This design was run with a modified .lib file in place of the original IHP SG13G2 PDK's. Gate delays, capacitances and power were changed (see the excerpt below), so these are not the results of the original IHP SG13G2. The PDK's .lef, .gds and wire RC files are unchanged.

### src/rtl/pwm_multi_channel.sv
// Multi-channel PWM generator: one shared prescaler and period counter, N channels with
// period-boundary duty updates and an optional triangular "breathe" brightness ramp.
module pwm_multi_channel #(
  parameter int CHANNELS = 4,
  parameter int RES_BITS = 8,
  parameter int PRESCALE = 390,
  parameter int CH_BITS  = 2
) (
  input  logic                clk_100MHz,
  input  logic                rst_n,
  input  logic                wr_en,
  input  logic [CH_BITS-1:0]  wr_ch,
  input  logic [RES_BITS-1:0] wr_duty,
  input  logic                wr_breathe,
  output logic [CHANNELS-1:0] pwm_out,
  output logic                period_start
);

  // A one-bit prescaler is kept even for PRESCALE = 1 so the width is never zero.
  localparam int PRE_W = (PRESCALE > 1) ? $clog2(PRESCALE) : 1;

  logic [PRE_W-1:0]    pre_cnt;
  logic [RES_BITS-1:0] cnt;
  logic                tick;
  logic                boundary;

  logic [RES_BITS-1:0] pending_duty [CHANNELS];
  logic [RES_BITS-1:0] active_duty  [CHANNELS];
  logic [CHANNELS-1:0] pending_mode;
  logic [CHANNELS-1:0] dir;

  assign tick     = (pre_cnt == PRE_W'(PRESCALE - 1));
  assign boundary = tick && (cnt == '1);

  always_ff @(posedge clk_100MHz or negedge rst_n) begin
    if (!rst_n) begin
      pre_cnt      <= '0;
      cnt          <= '0;
      period_start <= 1'b0;
    end else begin
      if (tick) begin
        pre_cnt <= '0;
        cnt     <= cnt + RES_BITS'(1);
      end else begin
        pre_cnt <= pre_cnt + PRE_W'(1);
      end
      period_start <= boundary;
    end
  end

  // The boundary load reads pending values from before this edge, so a write landing
  // on the boundary clock is held over to the following boundary.
  always_ff @(posedge clk_100MHz or negedge rst_n) begin
    if (!rst_n) begin
      for (int i = 0; i < CHANNELS; i++) begin
        pending_duty[i] <= '0;
        active_duty[i]  <= '0;
      end
      pending_mode <= '0;
      dir          <= '1;
      pwm_out      <= '0;
    end else begin
      for (int i = 0; i < CHANNELS; i++) begin
        pwm_out[i] <= (cnt < active_duty[i]);
        if (boundary) begin
          if (!pending_mode[i]) begin
            active_duty[i] <= pending_duty[i];
            dir[i]         <= 1'b1;
          end else if (dir[i]) begin
            if (active_duty[i] < pending_duty[i]) begin
              active_duty[i] <= active_duty[i] + RES_BITS'(1);
            end else begin
              active_duty[i] <= pending_duty[i];
              dir[i]         <= 1'b0;
            end
          end else begin
            if (active_duty[i] != '0) begin
              active_duty[i] <= active_duty[i] - RES_BITS'(1);
            end else begin
              dir[i] <= 1'b1;
            end
          end
        end
        if (wr_en && (wr_ch == CH_BITS'(i))) begin
          pending_duty[i] <= wr_duty;
          pending_mode[i] <= wr_breathe;
        end
      end
    end
  end

endmodule

### config.mk
export PLATFORM = ihp-sg13g2
export DESIGN_NAME = pwm_multi_channel
export DESIGN_NICKNAME = d
export VERILOG_FILES = /design/src/rtl/pwm_multi_channel.sv
export SDC_FILE = /design/constraint.sdc
export NUM_CORES = 1
export LEC_CHECK = 0
export ABC_AREA = 1
export BUFFER_PORTS_ARGS = -buffer_cell sg13g2_buf_4
export CORE_AREA = 25 25 173 176
export DETAILED_ROUTE_END_ITERATION = 7
export DIE_AREA = 0 0 198 201
export LIB_FILES = /design/modified/sg13g2_stdcell_typ_1p20V_25C.lib
export PLACE_DENSITY_LB_ADDON = 0.15
export SETUP_SLACK_MARGIN = 0.1
export SLEW_MARGIN = 20
export SYNTH_ARGS = -nofsm -noshare
export SYNTH_HDL_FRONTEND = slang
export SYNTH_SLANG_ARGS = --single-unit
### constraint.sdc
create_clock -name clk_100MHz -period 3.1 [get_ports clk_100MHz]
set_input_delay 0.465 -clock clk_100MHz [delete_from_list [all_inputs] [get_ports clk_100MHz]]
set_output_delay 0.465 -clock clk_100MHz [all_outputs]
set_load 0.02 [all_outputs]
### ihp-sg13g2_excerpts/config.mk
# Some lines of ihp-sg13g2/config.mk
# A value set with ?= is a default, which the design's own settings replace.
export DONT_USE_CELLS += \
sg13g2_lgcp_1 \
sg13g2_sighold \
sg13g2_slgcp_1 \
sg13g2_dfrbp_2
export IO_PLACER_V ?= Metal2
export IO_PLACER_H ?= Metal3
export CORE_MARGIN ?= 17.5
export PLACE_DENSITY ?= 0.65
export MIN_ROUTING_LAYER    ?= Metal2
export MAX_ROUTING_LAYER    ?= Metal5
### ihp-sg13g2_excerpts/tech.lef
# Some lines of ihp-sg13g2/lef/sg13g2_tech.lef
LAYER Metal2
  TYPE ROUTING ;
  DIRECTION VERTICAL ;
  PITCH 0.48 ;
  WIDTH 0.20 ;
END Metal2
LAYER Metal3
  TYPE ROUTING ;
  DIRECTION HORIZONTAL ;
  PITCH 0.42 ;
  WIDTH 0.20 ;
END Metal3
LAYER Metal4
  TYPE ROUTING ;
  DIRECTION VERTICAL ;
  PITCH 0.48 ;
  WIDTH 0.20 ;
END Metal4
LAYER Metal5
  TYPE ROUTING ;
  DIRECTION HORIZONTAL ;
  PITCH 0.42 ;
  WIDTH 0.20 ;
END Metal5
# Some lines of ihp-sg13g2/lef/sg13g2_stdcell.lef
SITE CoreSite
  CLASS CORE ;
  SIZE 0.48 BY 3.78 ;
END CoreSite
### ihp-sg13g2_excerpts/setRC.tcl
# Some lines of ihp-sg13g2/setRC.tcl
# kohm/um and pF/um, for estimates until the routed wires are extracted.
set_layer_rc -layer Metal2 -resistance 2.53519E-03 -capacitance 1.69121E-04
set_layer_rc -layer Metal3 -resistance 1.54329E-03 -capacitance 1.82832E-04
set_layer_rc -layer Metal4 -resistance 6.31424E-04 -capacitance 1.66454E-04
set_layer_rc -layer Metal5 -resistance 6.84051E-04 -capacitance 8.57431E-05
set_wire_rc -signal -resistance 2.07259E-03 -capacitance 1.73072E-04
set_wire_rc -clock -resistance 2.48603E-03 -capacitance 1.44812E-04
### ihp-sg13g2_excerpts/modified/cells.lib
/* modified .lib: these are not the original PDK's values */
/* An excerpt, not the whole library; the values are the modified ones that the flow read. It holds,
   for a selection of cell families, the type with the most instances after synthesis (run 1). It
   also covers part of the worst setup path after synthesis (run 1). Some of that path's arcs have
   their delay table, with only the index points near the path's slews and loads. Of an arc's
   conditions, only those that set its delay on the path are kept. Further tables are examples, with
   their first few index points only. Everything else is left out. */
/* /design/modified/sg13g2_stdcell_typ_1p20V_25C.lib (modified) */
library (sg13g2_stdcell_typ_1p20V_25C) {
  delay_model : table_lookup;
  capacitive_load_unit (1,pf);
  leakage_power_unit : "1pW";
  time_unit : "1ns";
  voltage_unit : "1V";
  input_threshold_pct_fall : 50;
  input_threshold_pct_rise : 50;
  nom_voltage : 1.2;
  output_threshold_pct_fall : 50;
  output_threshold_pct_rise : 50;
  slew_lower_threshold_pct_fall : 20;
  slew_lower_threshold_pct_rise : 20;
  slew_upper_threshold_pct_fall : 80;
  slew_upper_threshold_pct_rise : 80;
  power_lut_template (POWER_7x7ds1) {
    variable_1 : input_transition_time;
    variable_2 : total_output_net_capacitance;
  }
  lu_table_template (TIMING_DELAY_7x7ds1) {
    variable_1 : input_net_transition;
    variable_2 : total_output_net_capacitance;
  }
  power_lut_template (passive_POWER_7x1ds1) {
    variable_1 : input_transition_time;
  }
  cell (sg13g2_a21oi_1) {
    area : 9.072;
    cell_leakage_power : 132.793;
    pin (Y) {
      direction : "output";
      function : "!((A1*A2)+B1)";
      internal_power () {
        related_pin : "B1";
        rise_power (POWER_7x7ds1) {
          index_1 ("0.0186, 0.0966");
          index_2 ("0.001, 0.0234, 0.039");
          values ( \
            "0.00141106, 0.0016926, 0.00166662", \
            "0.00137366, 0.00153601, 0.00156623" \
          );
        }
      }
    }
    pin (A1) {
      direction : "input";
      capacitance : 0.00310434;
    }
    pin (A2) {
      direction : "input";
      capacitance : 0.00314097;
    }
    pin (B1) {
      direction : "input";
      capacitance : 0.00296464;
    }
  }
  cell (sg13g2_a221oi_1) {
    area : 14.5152;
    pin (Y) {
      direction : "output";
      function : "!((A1*A2)+(B1*B2)+C1)";
      timing () {
        related_pin : "C1";
        timing_sense : negative_unate;
        timing_type : combinational;
        when : "(!A1 * !A2 * B1 * !B2)";
        cell_rise (TIMING_DELAY_7x7ds1) {
          index_1 ("0.0186, 0.0966");
          index_2 ("0.001, 0.0234");
          values ( \
            "0.0358929, 0.134452", \
            "0.0526477, 0.153506" \
          );
        }
      }
    }
    pin (A1) {
      direction : "input";
      capacitance : 0.00305555;
    }
    pin (A2) {
      direction : "input";
      capacitance : 0.00309254;
    }
    pin (B1) {
      direction : "input";
      capacitance : 0.00301227;
    }
    pin (B2) {
      direction : "input";
      capacitance : 0.00311121;
    }
    pin (C1) {
      direction : "input";
      capacitance : 0.00294158;
    }
  }
  cell (sg13g2_and2_1) {
    area : 9.072;
    cell_leakage_power : 85.3182;
    pin (X) {
      direction : "output";
      function : "(A*B)";
      timing () {
        related_pin : "A";
        timing_sense : positive_unate;
        timing_type : combinational;
        cell_rise (TIMING_DELAY_7x7ds1) {
          index_1 ("0.0186, 0.0966");
          index_2 ("0.001, 0.0234, 0.039");
          values ( \
            "0.0464082, 0.0945574, 0.125149", \
            "0.068941, 0.117772, 0.14831" \
          );
        }
      }
    }
    pin (A) {
      direction : "input";
      capacitance : 0.00373756;
    }
    pin (B) {
      direction : "input";
      capacitance : 0.0037281;
    }
  }
  cell (sg13g2_buf_1) {
    area : 7.2576;
    cell_leakage_power : 98.1821;
    pin (X) {
      direction : "output";
      function : "A";
    }
    pin (A) {
      direction : "input";
      capacitance : 0.00230866;
    }
  }
  cell (sg13g2_buf_8) {
    area : 23.5872;
    pin (X) {
      direction : "output";
      function : "A";
      timing () {
        related_pin : "A";
        timing_sense : positive_unate;
        timing_type : combinational;
        cell_fall (TIMING_DELAY_7x7ds1) {
          index_1 ("0.0186, 0.0966");
          index_2 ("0.001, 0.1872, 0.312");
          values ( \
            "0.0365637, 0.0745787, 0.0952952", \
            "0.0581148, 0.0968316, 0.117583" \
          );
        }
      }
    }
    pin (A) {
      direction : "input";
      capacitance : 0.0087371;
    }
  }
  cell (sg13g2_dfrbpq_1) {
    area : 48.9888;
    cell_leakage_power : 551.357;
    pin (Q) {
      direction : "output";
      function : "IQ";
      timing () {
        related_pin : "CLK";
        timing_sense : non_unate;
        timing_type : rising_edge;
        cell_fall (TIMING_DELAY_7x7ds1) {
          index_1 ("0.0186, 0.0966, 0.174");
          index_2 ("0.001, 0.0234");
          values ( \
            "0.0971996, 0.131744", \
            "0.120893, 0.155517", \
            "0.136822, 0.171427" \
          );
        }
      }
    }
    pin (CLK) {
      direction : "input";
      capacitance : 0.00371137;
      internal_power () {
        rise_power (passive_POWER_7x1ds1) {
          index_1 ("0.0186, 0.0966, 0.174");
          values ( \
            "0.00927931, 0.00895482, 0.008977" \
          );
        }
      }
    }
    pin (D) {
      direction : "input";
      capacitance : 0.00190229;
    }
    pin (RESET_B) {
      direction : "input";
      capacitance : 0.00681612;
    }
    ff (IQ,IQN) {
      clear : "RESET_B'";
      clocked_on : "CLK";
      next_state : "D";
    }
  }
  cell (sg13g2_inv_1) {
    area : 5.4432;
    cell_leakage_power : 45.9923;
    pin (Y) {
      direction : "output";
      function : "!(A)";
      internal_power () {
        related_pin : "A";
        rise_power (POWER_7x7ds1) {
          index_1 ("0.0186, 0.0966");
          index_2 ("0.001, 0.0234");
          values ( \
            "0.0012147, 0.00156202", \
            "0.00121434, 0.00136868" \
          );
        }
      }
    }
    pin (A) {
      direction : "input";
      capacitance : 0.00321154;
    }
  }
  cell (sg13g2_inv_4) {
    area : 10.8864;
    pin (Y) {
      direction : "output";
      function : "!(A)";
      timing () {
        related_pin : "A";
        timing_sense : negative_unate;
        timing_type : combinational;
        cell_fall (TIMING_DELAY_7x7ds1) {
          index_1 ("0.0186, 0.0966, 0.174, 0.3294");
          index_2 ("0.001, 0.0936");
          values ( \
            "0.00829495, 0.0367783", \
            "0.01631, 0.0600153", \
            "0.0203663, 0.0773298", \
            "0.0254259, 0.103252" \
          );
        }
      }
    }
    pin (A) {
      direction : "input";
      capacitance : 0.0125676;
    }
  }
  cell (sg13g2_mux2_1) {
    area : 18.144;
    cell_leakage_power : 295.607;
    pin (X) {
      direction : "output";
      function : "(!S*A0)+(S*A1)";
      timing () {
        related_pin : "A0";
        timing_sense : positive_unate;
        timing_type : combinational;
        cell_rise (TIMING_DELAY_7x7ds1) {
          index_1 ("0.0186, 0.0966");
          index_2 ("0.001, 0.0234, 0.039");
          values ( \
            "0.0396589, 0.0751092, 0.0973921", \
            "0.0574862, 0.0931036, 0.115435" \
          );
        }
      }
    }
    pin (A0) {
      direction : "input";
      capacitance : 0.00325324;
    }
    pin (A1) {
      direction : "input";
      capacitance : 0.00337499;
    }
    pin (S) {
      direction : "input";
      capacitance : 0.00590886;
    }
  }
  cell (sg13g2_nand2_1) {
    area : 7.2576;
    cell_leakage_power : 75.5584;
    pin (Y) {
      direction : "output";
      function : "!(A*B)";
    }
    pin (A) {
      direction : "input";
      capacitance : 0.00285707;
    }
    pin (B) {
      direction : "input";
      capacitance : 0.00294834;
    }
  }
  cell (sg13g2_nand2_2) {
    area : 10.8864;
    pin (Y) {
      direction : "output";
      function : "!(A*B)";
      timing () {
        related_pin : "A";
        timing_sense : negative_unate;
        timing_type : combinational;
        cell_fall (TIMING_DELAY_7x7ds1) {
          index_1 ("0.0186, 0.0966");
          index_2 ("0.001, 0.0468");
          values ( \
            "0.026371, 0.122063", \
            "0.046231, 0.161391" \
          );
        }
      }
    }
    pin (A) {
      direction : "input";
      capacitance : 0.0055357;
    }
    pin (B) {
      direction : "input";
      capacitance : 0.005656;
    }
  }
  cell (sg13g2_nor2_1) {
    area : 7.2576;
    cell_leakage_power : 67.9973;
    pin (Y) {
      direction : "output";
      function : "!(A+B)";
    }
    pin (A) {
      direction : "input";
      capacitance : 0.00434817;
    }
    pin (B) {
      direction : "input";
      capacitance : 0.00417426;
    }
  }
  cell (sg13g2_nor2_2) {
    area : 10.8864;
    pin (Y) {
      direction : "output";
      function : "!(A+B)";
      timing () {
        related_pin : "B";
        timing_sense : negative_unate;
        timing_type : combinational;
        cell_rise (TIMING_DELAY_7x7ds1) {
          index_1 ("0.0186, 0.0966");
          index_2 ("0.0234, 0.039, 0.0648");
          values ( \
            "0.0873991, 0.127578, 0.19339", \
            "0.117253, 0.158334, 0.224607" \
          );
        }
      }
    }
    pin (A) {
      direction : "input";
      capacitance : 0.00829875;
    }
    pin (B) {
      direction : "input";
      capacitance : 0.00801418;
    }
  }
  cell (sg13g2_o21ai_1) {
    area : 9.072;
    cell_leakage_power : 119.042;
    pin (Y) {
      direction : "output";
      function : "!((A1+A2)*B1)";
      timing () {
        related_pin : "A1";
        timing_sense : negative_unate;
        timing_type : combinational;
        cell_rise (TIMING_DELAY_7x7ds1) {
          index_1 ("0.0186, 0.0966");
          index_2 ("0.001, 0.0234, 0.039");
          values ( \
            "0.0447838, 0.14983, 0.221759", \
            "0.0638834, 0.171541, 0.24366" \
          );
        }
      }
    }
    pin (A1) {
      direction : "input";
      capacitance : 0.00394471;
    }
    pin (A2) {
      direction : "input";
      capacitance : 0.0039085;
    }
    pin (B1) {
      direction : "input";
      capacitance : 0.00375527;
    }
  }
  cell (sg13g2_or2_1) {
    area : 9.072;
    cell_leakage_power : 152.81;
    pin (X) {
      direction : "output";
      function : "(A+B)";
      timing () {
        related_pin : "B";
        timing_sense : positive_unate;
        timing_type : combinational;
        cell_fall (TIMING_DELAY_7x7ds1) {
          index_1 ("0.0186, 0.0966");
          index_2 ("0.001, 0.0234, 0.039");
          values ( \
            "0.0481691, 0.0844452, 0.104525", \
            "0.0660671, 0.102828, 0.123089" \
          );
        }
      }
    }
    pin (A) {
      direction : "input";
      capacitance : 0.00301187;
    }
    pin (B) {
      direction : "input";
      capacitance : 0.00280249;
    }
  }
  cell (sg13g2_xnor2_1) {
    area : 14.5152;
    cell_leakage_power : 159.709;
    pin (Y) {
      direction : "output";
      function : "!(A^B)";
      timing () {
        related_pin : "A";
        timing_sense : non_unate;
        timing_type : combinational;
        cell_rise (TIMING_DELAY_7x7ds1) {
          index_1 ("0.0186, 0.0966, 0.174");
          index_2 ("0.001, 0.0234, 0.039");
          values ( \
            "0.0293739, 0.100664, 0.149227", \
            "0.0442464, 0.118035, 0.166795", \
            "0.0534855, 0.133038, 0.182219" \
          );
        }
      }
    }
    pin (A) {
      direction : "input";
      capacitance : 0.00775807;
    }
    pin (B) {
      direction : "input";
      capacitance : 0.00702187;
    }
  }
}
Results with the modified .lib:
# Word level (Yosys, flattened, before mapping)
# Index checks and enable logic that the tools add are counted.
# op_classes
addsub,10
order_cmp,8
n_eq_ne,9
mux,33
n_reduce_logical,14
# ops
operator,count
two-way mux 8 bit,16
less-than comparator 8 bit,8
"adder 8 x 1 -> 8 bit, second input constant",5
nonzero test 8 bit,4
"subtractor 8 x 1 -> 8 bit, second input constant",4
two-way mux 1 bit,16
"inequality test 3 x 1 -> 1 bit, second input constant",4
"adder 9 x 1 -> 9 bit, second input constant",1
"== test 9 bit, second input constant",1
two-way mux 9 bit,1
"== test 8 bit, second input constant",1
AND reduction 2 bit,4
logical AND 1 bit,5
"== test 2 bit, second input constant",2
"== test 2 x 1 -> 1 bit, second input constant",1
logical NOT 2 bit,1
# word_totals
register_bits,94
out_inout_bits,5
elab_cells,91

# Logic depth before layout (Yosys ltp)
# Gate-level depths: netlist (run 1).
# logic_depth
ltp_word,4
depth_mapped,18
depth_no_buf,16

# Least setup slack after synthesis (run 1)
# No wires, ideal clock.
# synth_timing
path_type,flip-flop to flip-flop
startpoint,reg pre_cnt[5]
endpoint,reg active_duty[17] (netlist bit)
t_arrival_ns,0.942
slack_ns,2.087
stages_incl_launch_ff,14
n_path_buf,1
synth_period_minus_slack_ns,1.013
path_cell_list,dfrbpq_1 or2_1 or3_1 nor2_2 nor2b_2 nand2_2 inv_2 nand2_2 buf_8 nor2_2 inv_4 a221oi_1 a21oi_1 inv_1
# synth_between
elab_chain_len,3
# synth_lines
item,line,rtl
start: declaration,22,logic [PRE_W-1:0] pre_cnt;
start signal: assignment,45,pre_cnt <= pre_cnt + PRE_W'(1);
== test 9 bit,32,assign tick = (pre_cnt == PRE_W'(PRESCALE - 1));
logical AND 1 bit,33,assign boundary = tick && (cnt == '1);
AND reduction 2 bit (no source line),-,
end signal: indexed assignment,67,active_duty[i] <= pending_duty[i];
end signal: indexed assignment,71,active_duty[i] <= active_duty[i] + RES_BITS'(1);
end signal: indexed assignment,73,active_duty[i] <= pending_duty[i];
end: declaration,28,logic [RES_BITS-1:0] active_duty [CHANNELS];
# Every way passes these cells.
# A chain may end at the register's enable or synchronous reset.

# Worst setup path in the final report (run 1)
# layout_timing
startpoint,reg cnt[1]
endpoint,reg active_duty[17] (netlist bit)
# layout_between
elab_chain_len,3
# layout_lines
item,line,rtl
start: declaration,23,logic [RES_BITS-1:0] cnt;
start signal: assignment,43,cnt <= cnt + RES_BITS'(1);
== test 8 bit,33,
logical AND 1 bit,33,
AND reduction 2 bit (no source line),-,
# Every way passes these cells.

# The excerpt's cells in the synthesized netlist (run 1)
# synth_cells_by_type
lib_cell,count,area_um2
inv_1,193,1050.5
a21oi_1,129,1170.3
nand2_1,98,711.2
dfrbpq_1,94,4604.9
nor2_1,79,573.4
o21ai_1,56,508.0
xnor2_1,30,435.5
buf_1,29,210.5
nor2_2,15,163.3
a221oi_1,11,159.7
nand2_2,9,98.0
or2_1,8,72.6
mux2_1,4,72.6
and2_1,4,36.3
inv_4,3,32.7
buf_8,2,47.2
other types (14),121,1282.1
all cells,885,11228.7

# Cell delays on the worst setup path before layout (run 1)
# No wires, ideal clock.
# synth_path_start
path_type,flip-flop to flip-flop
launch_clk_at_ns,0.0000
# synth_arcs
lib_cell,arc,edges,in_slew_ns,load_pF,cell_delay_ns,out_arrival_ns
dfrbpq_1,CLK to Q,rise to fall,0.0000,0.0136,0.1110,0.1110
or2_1,B to X,fall to fall,0.0320,0.0030,0.0546,0.1656
or3_1,B to X,fall to fall,0.0158,0.0106,0.0892,0.2547
nor2_2,B to Y,fall to rise,0.0319,0.0298,0.1091,0.3638
nor2b_2,B_N to Y,rise to rise,0.1231,0.0127,0.1407,0.5045
nand2_2,A to Y,rise to fall,0.0753,0.0132,0.0702,0.5746
inv_2,A to Y,fall to rise,0.0571,0.0056,0.0172,0.5918
nand2_2,A to Y,rise to fall,0.0134,0.0086,0.0407,0.6325
buf_8,A to X,fall to fall,0.0384,0.0453,0.0511,0.6837
nor2_2,B to Y,fall to rise,0.0191,0.0384,0.1261,0.8098
inv_4,A to Y,rise to fall,0.1525,0.0270,0.0342,0.8440
a221oi_1,C1 to Y,fall to rise,0.0247,0.0031,0.0463,0.8903
a21oi_1,A1 to Y,rise to fall,0.0642,0.0032,0.0392,0.9295
inv_1,A to Y,fall to rise,0.0277,0.0019,0.0130,0.9425
# synth_capture
t_arrival_ns,0.9425
t_required_ns,3.0294
slack_ns,2.0869

Results with the modified .lib:
==> results of run 1 <==
[flip-flops by register name, summed over array words and instances (netlist names)]
signal / count
active_duty: 32
cnt: 8
dir: 4
pending_duty: 32
pending_mode: 4
period_start: 1
pre_cnt: 9
pwm_out: 4
[final cells by class]
type,count,area [um2],area share [%]
clock buffers,19,778.4,6.375
repair buffers,54,522.5,4.280
inverters,200,1112,9.110
flip-flops and latches,94,4605,37.72
multi-input cells,554,5191,42.52
[placed cells by master, fill, tap and decap left out, drive strengths merged]
| cell | Yosys | routed |
|---|---|---|
| xnor2 | 30 | 30 |
| nand2b | 9 | 9 |
| o21ai | 56 | 56 |
| a221oi | 11 | 11 |
| nand2 | 107 | 107 |
| a21oi | 129 | 129 |
| dfrbpq | 94 | 94 |
| or2 | 8 | 8 |
| nor2b | 8 | 8 |
| a21o | 2 | 2 |
| nand4 | 1 | 1 |
| nand3 | 8 | 8 |
| nor2 | 94 | 94 |
| or3 | 4 | 4 |
| a22oi | 65 | 65 |
| inv | 200 | 200 |
| nor3 | 11 | 11 |
| mux2 | 4 | 4 |
| or4 | 3 | 3 |
| buf | 37 | 73 |
| and2 | 4 | 4 |
[layer usage]
layer	GRT usage (%)	vias to the layer above	share of wire, %
Metal1	-	3014	-
Metal2	20.55	2709	52
Metal3	12.54	172	44
Metal4	0.1360	2	4.0
Metal5	0	-	0.0087
[per-stage QoR]
| stage | setup WS [ns] | util [%] |
|---|---|---|
| after floorplan | 2.087 | - |
| after global placement | 1.828 | 52.62 |
| after detailed placement | 1.727 | 52.62 |
| after CTS | 1.730 | 56.20 |
| after global routing | 1.604 | 56.20 |
| final | 1.705 | 56.20 |
[report_power, final]
| group | switching, mW | internal, mW |
|---|---|---|
| clock network | 0.417 | 0.663 |
| logic | 0.165 | 0.0626 |
| registers | 0.0416 | 1.45 |
[worst min-delay path by stage]
stage / startpoint / endpoint / slack [ns] / cells past startpoint
after floorplan: pre_cnt[0]$_DFF_PN0_ / pre_cnt[0]$_DFF_PN0_ / 0.15 / 1
after global placement: pre_cnt[0]$_DFF_PN0_ / pre_cnt[0]$_DFF_PN0_ / 0.16 / 1
after detailed placement: pre_cnt[0]$_DFF_PN0_ / pre_cnt[0]$_DFF_PN0_ / 0.17 / 1
after CTS: pre_cnt[0]$_DFF_PN0_ / pre_cnt[0]$_DFF_PN0_ / 0.17 / 1
after global routing: pre_cnt[0]$_DFF_PN0_ / pre_cnt[0]$_DFF_PN0_ / 0.18 / 1
final: pre_cnt[0]$_DFF_PN0_ / pre_cnt[0]$_DFF_PN0_ / 0.17 / 1
[cells by family after synthesis]
kind of cell              after synthesis  synth area share (%)
AOI/OAI and AO/OA                     263                 22.87
and+or+nand+nor                       257                 18.81
buffers and inverters                 237                 12.78
DFF                                    94                 41.01
xor gates and xnor gates               30                 3.878
muxes                                   4                0.6463
==> results.py, run 1 <==
metrics = {
    "outcome": {
        "outcome": "complete, but fails checks",
        "violations": "fanout limit",
    },
    "logic_synthesis": {
        "ys_ff_latch": 94,
        "synth_top_area_cell": "dfrbpq_1",
        "synth_area_um2": 11230,
        "synth_most_common_cell": "inv_1",
        "syn_area_per_cell_um2": 12.69,
        "synth.distinct_cells": 30,
        "synth_common_cells": "inv_1 (193), a21oi_1 (129), nand2_1 (98), dfrbpq_1 (94), nor2_1 (79)",
        "ys.warnings.count": 1,
        "seq_area_frac_synth_pct": 41.01,
        "syn_nets": 899,
        "yosysTopAreaCellShare_pct": 41.01,
        "synth_ff_type": "dfrbpq_1",
        "syn-instance-count": 885,
        "yosys-top-cells-area": "dfrbpq_1 (41%), a21oi_1 (10%), inv_1 (9.4%), nand2_1 (6.3%), a22oi_1 (6.3%)",
    },
    "clock_network": {
        "root_buffer": "buf_8",
        "cts_resized": 0,
        "clkLatencyLatePin_ns": 0.16,
        "cts_tree": "built",
        "h-tree-depth": 4,
        "cts_setup_buffers": 0,
        "cts_max_path_buffers": 2,
        "cts.sinks": 94,
        "clkTransAtPathRegs_ns": 0.02,
        "holdBufCountCts": 0,
        "numCtsBuffers": 17,
    },
    "worst_setup_path": {
        "critical_path.max_fanout": 7,
        "cp_slowest_cell": "nor2_2",
        "worst-r2r-cell-count": 14,
        "path_cells": "inv_1 > nor3_1 > nand4_1 > nor2b_2 > nand2_2 > inv_2 > nand2_2 > buf_1 > nor2_2 > inv_4 > buf_1 > a221oi_1 > a21oi_1 > inv_1",
        "crit_path_end": "active_duty[17]$_DFFE_PN0P_",
        "r2r-start": "cnt[1]$_DFFE_PN0P_",
        "slowest_delay_ns": 0.18,
        "crit_buf_inv": 6,
        "startpoint_type": "register",
        "crit_arrival_ns": 1.49,
        "r2r_end": "active_duty[17]$_DFFE_PN0P_",
        "path_class": "register to register",
        "crit_start": "cnt[1]$_DFFE_PN0P_",
        "rrSetupSlack_ns": 1.71,
        "cp_num_cells": 14,
        "crit_family": "simple AND/OR/NAND/NOR gates",
        "crit_path_end_kind": "register",
        "crit_required_ns": 3.19,
    },
    "grt": {
        "globalRouteOverflowTotal": 0,
        "grtUsageTotal_pct": 8.067,
        "antenna_found_initial": 0,
        "grt_max_degree": 17,
        "grt_pass1_vias": 5756,
        "grt_pass1_wl_mm": 37.40,
    },
    "cells_and_area": {
        "area_growth_pct": 8.708,
        "drive_gt1_share_pct": 7.818,
        "nets": 935,
        "num-fill-cells": 1256,
        "n_antenna_cell": 0,
        "fin_area_um2": 12210,
        "fin_cells": 921,
    },
    "floorplanning": {
        "dieArea_um2": 39800,
        "die_height_um": 201,
        "dieWidth_um": 198,
        "n_tap_cell": 0,
        "coreArea_um2": 21720,
        "initial_core_util_pct": 51.70,
        "rows": 39,
        "ios": 19,
    },
    "detailed_routing": {
        "route.layer.metal2.wl_mm": 11.86,
        "wl_mm": 23.02,
        "dr.pass1.iters": 4,
        "wl_metal3_mm": 10.24,
        "route.detailed.drc": 0,
        "drt_iter0_drc": 349,
        "antenna_left": 0,
        "viasPerCell": 6.403,
        "wl_per_cell_um": 24.99,
        "num_vias": 5897,
        "routed-wl-metal4_um": 917,
    },
    "timing": {
        "fin_skew_ns": 0.003771,
        "fmax_mhz": 717.0,
        "drv_slew": 0,
        "final-setup-viol-count": 0,
        "finalSetupTns_ns": 0,
        "drv_fanout": 1,
        "rsz0062_at_grt": "no",
        "worst_pin_slew_ns": 0.2755,
        "finalCritPeriodShare_pct": 44.99,
        "final-hold-violation-count": 0,
        "max-slew-margin-rel_pct": 89.01,
        "timing.hold.ws_ns": 0.1683,
        "fin_crit_ns": 1.395,
    },
    "power_and_ir_drop": {
        "p_per_area_nw_per_um2": 229.5,
        "finalPower_mw": 2.802,
        "p_leak_nw": 493.5,
        "vdd_drop_max_mv": 3.096,
    },
    "run": {
        "drv_cap": 0,
    },
    "placed_design": {
        "place_area_um2": 11430,
        "port_buffers": 18,
        "hpwlAfterDp_mm": 17.89,
        "placedCellCount": 902,
        "place.gp.congestion": 0.4932,
    },
    "min_path": {
        "hp-class": "register to register",
    },
}
No activity file was read; power rests on OpenSTA's default activity.
==> inputs of run 2 (changes only) <==
clock period = 1.12 ns   (was 3.1 ns; I/O delays follow)
Results with the modified .lib:
==> results.py, run 2 (synthesis results as in run 1) <==
metrics = {
    "clock_network": {
        "root_buffer": "buf_8",
        "h-tree-depth": 4,
        "cts.sinks": 94,
        "clkLatencyLatePin_ns": 0.17,
        "cts_tree": "built",
        "holdBufCountCts": 0,
        "clkTransAtPathRegs_ns": 0.02,
        "cts_max_path_buffers": 2,
        "numCtsBuffers": 17,
    },
    "worst_setup_path": {
        "cp_slowest_cell": "nand4_1",
        "crit_family": "simple AND/OR/NAND/NOR gates",
        "crit_path_end_kind": "register",
        "path_cells": "inv_1 > nor3_2 > nand4_1 > nor2b_2 > nand2_2 > inv_2 > nand2_2 > buf_4 > nor2_2 > buf_2 > o21ai_1 > inv_1 > a22oi_1",
        "path_class": "register to register",
        "critical_path.max_fanout": 6,
        "cp_num_cells": 13,
        "startpoint_type": "register",
        "crit_required_ns": 1.21,
        "crit_buf_inv": 5,
        "crit_arrival_ns": 1.11,
        "slowest_delay_ns": 0.15,
        "worst-r2r-cell-count": 13,
    },
    "cells_and_area": {
        "n_antenna_cell": 0,
        "nets": 1006,
        "fin_area_um2": 12900,
        "drive_gt1_share_pct": 11.59,
        "final_cell_mix": "inv_1 (190), a21oi_1 (124), buf_1 (96)",
        "area_growth_pct": 14.83,
        "top_regs": "active_duty: 32 flops, pending_duty: 32 flops, pre_cnt: 9 flops",
        "final_common_cell": "inv_1",
        "fin_cells": 992,
    },
    "detailed_routing": {
        "viasPerCell": 6.246,
        "antenna_left": 0,
        "drt_iter0_drc": 387,
        "wl_per_cell_um": 24.45,
        "dr.pass1.iters": 4,
        "wl_mm": 24.26,
        "route.detailed.drc": 0,
        "num_vias": 6196,
    },
    "timing": {
        "timing.hold.ws_ns": 0.1268,
        "worst_pin_slew_ns": 0.3304,
        "fmax_mhz": 977.8,
        "drv_fanout": 1,
        "fin_crit_ns": 1.023,
        "drv_slew": 0,
        "rsz0062_at_grt": "yes",
        "final-setup-viol-count": 0,
        "max-slew-margin-rel_pct": 86.82,
        "finalCritPeriodShare_pct": 91.31,
        "fin_skew_ns": 0.003771,
        "final-hold-violation-count": 0,
    },
    "outcome": {
        "violations": "fanout limit",
        "outcome": "complete, but fails checks",
    },
    "placed_design": {
        "placedCellCount": 937,
        "port_buffers": 18,
        "place_area_um2": 11700,
        "hpwlAfterDp_mm": 18.00,
        "place.gp.congestion": 0.5009,
    },
    "grt": {
        "grt_max_degree": 17,
        "grtUsageTotal_pct": 8.225,
        "grt_pass1_vias": 5839,
        "globalRouteOverflowTotal": 0,
        "antenna_found_initial": 0,
        "grt_pass1_wl_mm": 37.71,
    },
    "power_and_ir_drop": {
        "p_leak_nw": 476.7,
        "finalPower_mw": 7.786,
        "vdd_drop_max_mv": 13.79,
        "p_switching_mw": 1.751,
        "p_seq_share_pct": 53.1,
        "p_comb_share_pct": 8.3,
        "p_per_area_nw_per_um2": 603.7,
        "p_clk_share_pct": 38.6,
        "p_int_mw": 6.035,
        "swShare_pct": 22.48,
    },
    "floorplanning": {
        "dieWidth_um": 198,
        "ios": 19,
        "dieArea_um2": 39800,
        "die_height_um": 201,
        "n_tap_cell": 0,
        "initial_core_util_pct": 51.70,
        "rows": 39,
        "coreArea_um2": 21720,
    },
    "run": {
        "drv_cap": 0,
    },
    "min_path": {
        "hp-class": "input port to asynchronous set/reset pin",
    },
}
-- run 2: cell count changes in the layout (fill, tap and decap cells not counted), sizes merged --
cell,delta
buf,+71
-- run 2: final timing paths --
kind	endpoint	slack (ns)	startpoint
min	pending_duty[11]$_DFFE_PN0P_	0.13	rst_n
max reg2reg	active_duty[21]$_DFFE_PN0P_	0.1	cnt[0]$_DFFE_PN0P_
max	active_duty[21]$_DFFE_PN0P_	0.1	cnt[0]$_DFFE_PN0P_
max in group asynchronous	pending_duty[4]$_DFFE_PN0P_	0.72	rst_n
min in group clk_100MHz	pending_duty[0]$_DFFE_PN0P_	0.13	wr_duty[0]
min reg2reg	pre_cnt[0]$_DFF_PN0_	0.16	pre_cnt[0]$_DFF_PN0_
-- run 2: power by group through the flow --
| stage | clock (mW) | combinational, mW | sequential, mW |
|---|---|---|---|
| 4_1_cts | 3.05 | 0.635 | 4.13 |
| 6_report | 3.00 | 0.646 | 4.14 |
| 5_1_grt | 3.18 | 0.728 | 4.15 |
| 2_1_floorplan | 0 | 0.396 | 4.11 |
| 3_3_place_gp | 0 | 0.621 | 4.15 |
| 3_5_place_dp | 0 | 0.629 | 4.15 |
-- run 2: worst reg2reg max path, delay by kind of cell (launching register included) --
kind	cells	stage delay, ns
flip-flops	1	0.12
AND/OR/NAND/NOR	6	0.54
AO/OA/AOI/OAI	2	0.07
buffers and inverters	5	0.20
-- run 2: layer usage --
layer | global-route usage [%] | wire, um | vias to the layer above
Metal1 | - | - | 3150
Metal5 | 0 | 0 | -
Metal4 | 0.3173 | 1424 | 0
Metal3 | 12.52 | 10420 | 238
Metal2 | 21.12 | 12410 | 2808
-- run 2: repair_timing --
item,CTS,global route
pin swaps,6,25
endpoints found under the setup margin,27,36
setup buffers,7,29
gates resized for setup,4,38
-- run 2: area by class of cell --
class	instances	area [um2]
Fill cell	1191	8827
Sequential cell	94	4618
Clock buffer	19	778.4
Timing Repair Buffer	125	1100
Inverter	200	1118
Multi-Input combinational cell	554	5284
-- run 2: stage by stage --
step                setup TNS, ns  util, %  setup WS, ns
floorplan                       0        -        0.1069
global placement          -0.2674    53.86      -0.05197
detailed placement       -0.05581    53.86      -0.02167
CTS                             0    57.76       0.09549
global route                    0    59.37       0.02821
finish                          0    59.37       0.09727
==> inputs of run 3 (changes only) <==
CORE_AREA = 25 25 206 209   (was 25 25 173 176)
DIE_AREA = 0 0 231 234   (was 0 0 198 201)
clock period = 1.1 ns   (was 1.12 ns; I/O delays follow)
Results with the modified .lib:
==> results.py, run 3 (synthesis results as in run 1) <==
metrics = {
    "placed_design": {
        "place.gp.congestion": 0.4529,
        "port_buffers": 18,
        "hpwlAfterDp_mm": 19.10,
    },
    "run": {
        "drv_cap": 0,
    },
    "floorplanning": {
        "dieWidth_um": 231,
        "dieArea_um2": 54050,
        "die_height_um": 234,
        "ios": 19,
        "initial_core_util_pct": 34.30,
        "rows": 48,
        "n_tap_cell": 0,
        "coreArea_um2": 32750,
    },
    "worst_setup_path": {
        "crit_arrival_ns": 1.06,
        "crit_required_ns": 1.19,
        "crit_start": "pre_cnt[4]$_DFF_PN0_",
        "startpoint_type": "register",
        "path_class": "register to register",
        "rrSetupSlack_ns": 0.13,
        "crit_path_end_kind": "register",
        "r2r-start": "pre_cnt[4]$_DFF_PN0_",
        "critical_path.max_fanout": 7,
    },
    "cells_and_area": {
        "area_growth_pct": 16.83,
        "final_cell_mix": "inv_1 (191), a21oi_1 (119), buf_1 (99)",
        "nets": 1021,
        "final_common_cell": "inv_1",
        "n_antenna_cell": 0,
        "drive_gt1_share_pct": 13.11,
        "top_regs": "active_duty: 32 flops, pending_duty: 32 flops, pre_cnt: 9 flops",
    },
    "outcome": {
        "outcome": "complete, but fails checks",
        "violations": "fanout limit",
    },
    "clock_network": {
        "holdBufCountCts": 0,
        "h-tree-depth": 4,
        "cts.sinks": 94,
        "cts_tree": "built",
        "root_buffer": "buf_8",
        "clkTransAtPathRegs_ns": 0.02,
        "clkLatencyLatePin_ns": 0.17,
        "cts_max_path_buffers": 2,
        "numCtsBuffers": 17,
    },
    "detailed_routing": {
        "route.detailed.drc": 0,
        "drt_iter0_drc": 232,
        "routed-wl-metal4_um": 777,
        "wl_mm": 25.40,
        "antenna_left": 0,
        "viasPerCell": 5.940,
        "dr.pass1.iters": 4,
        "wl_per_cell_um": 25.23,
        "num_vias": 5982,
        "wl_metal3_mm": 11.70,
        "route.layer.metal2.wl_mm": 12.91,
    },
    "grt": {
        "grtUsageTotal_pct": 6.322,
        "grt_pass1_vias": 5893,
        "globalRouteOverflowTotal": 0,
        "grt_pass1_wl_mm": 39.31,
        "grt_max_degree": 17,
        "antenna_found_initial": 0,
    },
    "timing": {
        "fmax_mhz": 1029,
        "drv_fanout": 1,
        "fin_skew_ns": 0.002810,
        "rsz0062_at_grt": "yes",
        "final-hold-violation-count": 0,
        "max-slew-margin-rel_pct": 92.69,
        "final-setup-viol-count": 0,
        "finalSetupTns_ns": 0,
        "timing.hold.ws_ns": 0.1206,
        "fin_crit_ns": 0.9718,
        "worst_pin_slew_ns": 0.1832,
        "finalCritPeriodShare_pct": 88.34,
        "drv_slew": 0,
    },
    "power_and_ir_drop": {
        "vdd_drop_max_mv": 15.45,
        "p_leak_nw": 937.3,
        "p_per_area_nw_per_um2": 605.4,
    },
    "min_path": {
        "hp-class": "input port to register",
        "min_from": "wr_duty[0]",
    },
}
==> run 3: cell count changes in the layout (fill, tap and decap cells not counted), moves of 3 or more <==
cell      change
a21oi_1       -5
dfrbpq_1      -3
buf_8         +6
buf_4         -3
a21oi_2       +5
nor2_1        +3
buf_2         +9
nor2_2        -3
buf_1         +3
dfrbpq_2      +3
==> run 3: area by class of cell <==
| cell class | count | area [um2] |
|---|---|---|
| flip-flops and latches | 94 | 4623 |
| repair buffers | 140 | 1301 |
| multi-input cells | 554 | 5303 |
| clock buffers | 19 | 778.4 |
| inverters | 200 | 1116 |
| fillers | 2108 | 19620 |
==> run 3: worst max-delay path: stages, from the launching register on <==
cell,delay (ns)
dfrbpq_2,0.11
or2_1,0.06
or3_1,0.10
nor2_2,0.05
nor2b_2,0.12
nand2_2,0.06
inv_2,0.02
nand2_2,0.05
buf_1,0.04
buf_2,0.05
nor2_2,0.06
buf_8,0.05
inv_4,0.02
buf_8,0.04
a21oi_1,0.04
a22oi_1,0.03
==> run 3: final timing paths <==
path,end,depth (start not counted)
max,active_duty[15]$_DFFE_PN0P_,15
min,pending_duty[0]$_DFFE_PN0P_,3
max reg2reg,active_duty[15]$_DFFE_PN0P_,15
min reg2reg,pre_cnt[6]$_DFF_PN0_,2
max in group asynchronous,pending_duty[26]$_DFFE_PN0P_,3
min in group asynchronous,active_duty[26]$_DFFE_PN0P_,1
==> run 3: where the power goes <==
group,total [mW],switching (mW),internal [mW]
logic,0.663,0.480,0.183
registers,4.21,0.114,4.09
clock network,3.07,1.20,1.87
==> run 3: metrics by stage <==
step / utilization, % / instance area (um2) / worst slack [ns] / power (mW) / cells
detailed placement: 36.08 / 11810 / 0.02147 / 4.880 / 952
floorplan: - / 11230 / 0.08690 / 4.589 / 885
CTS: 38.95 / 12750 / 0.1013 / 7.995 / 984
global placement: 36.08 / 11810 / 0.004183 / 4.888 / 952
finish: 40.07 / 13120 / 0.1282 / 7.944 / 1007
global route: 40.07 / 13120 / 0.06675 / 8.253 / 1007
==> run 3: repair_timing <==
item	CTS	global route
setup buffers	13	23
pin swaps	6	18
setup endpoints to repair	26	34
resized for setup	3	48
gates cloned	0	0
==> run 3: metal layers <==
metal	GRT usage [%]	vias to the layer above	part of all wire, %
Metal3	10.40	94	46
Metal2	15.42	2710	51
Metal4	0	6	3.1
Metal1	-	3172	-
Metal5	0	-	0.083
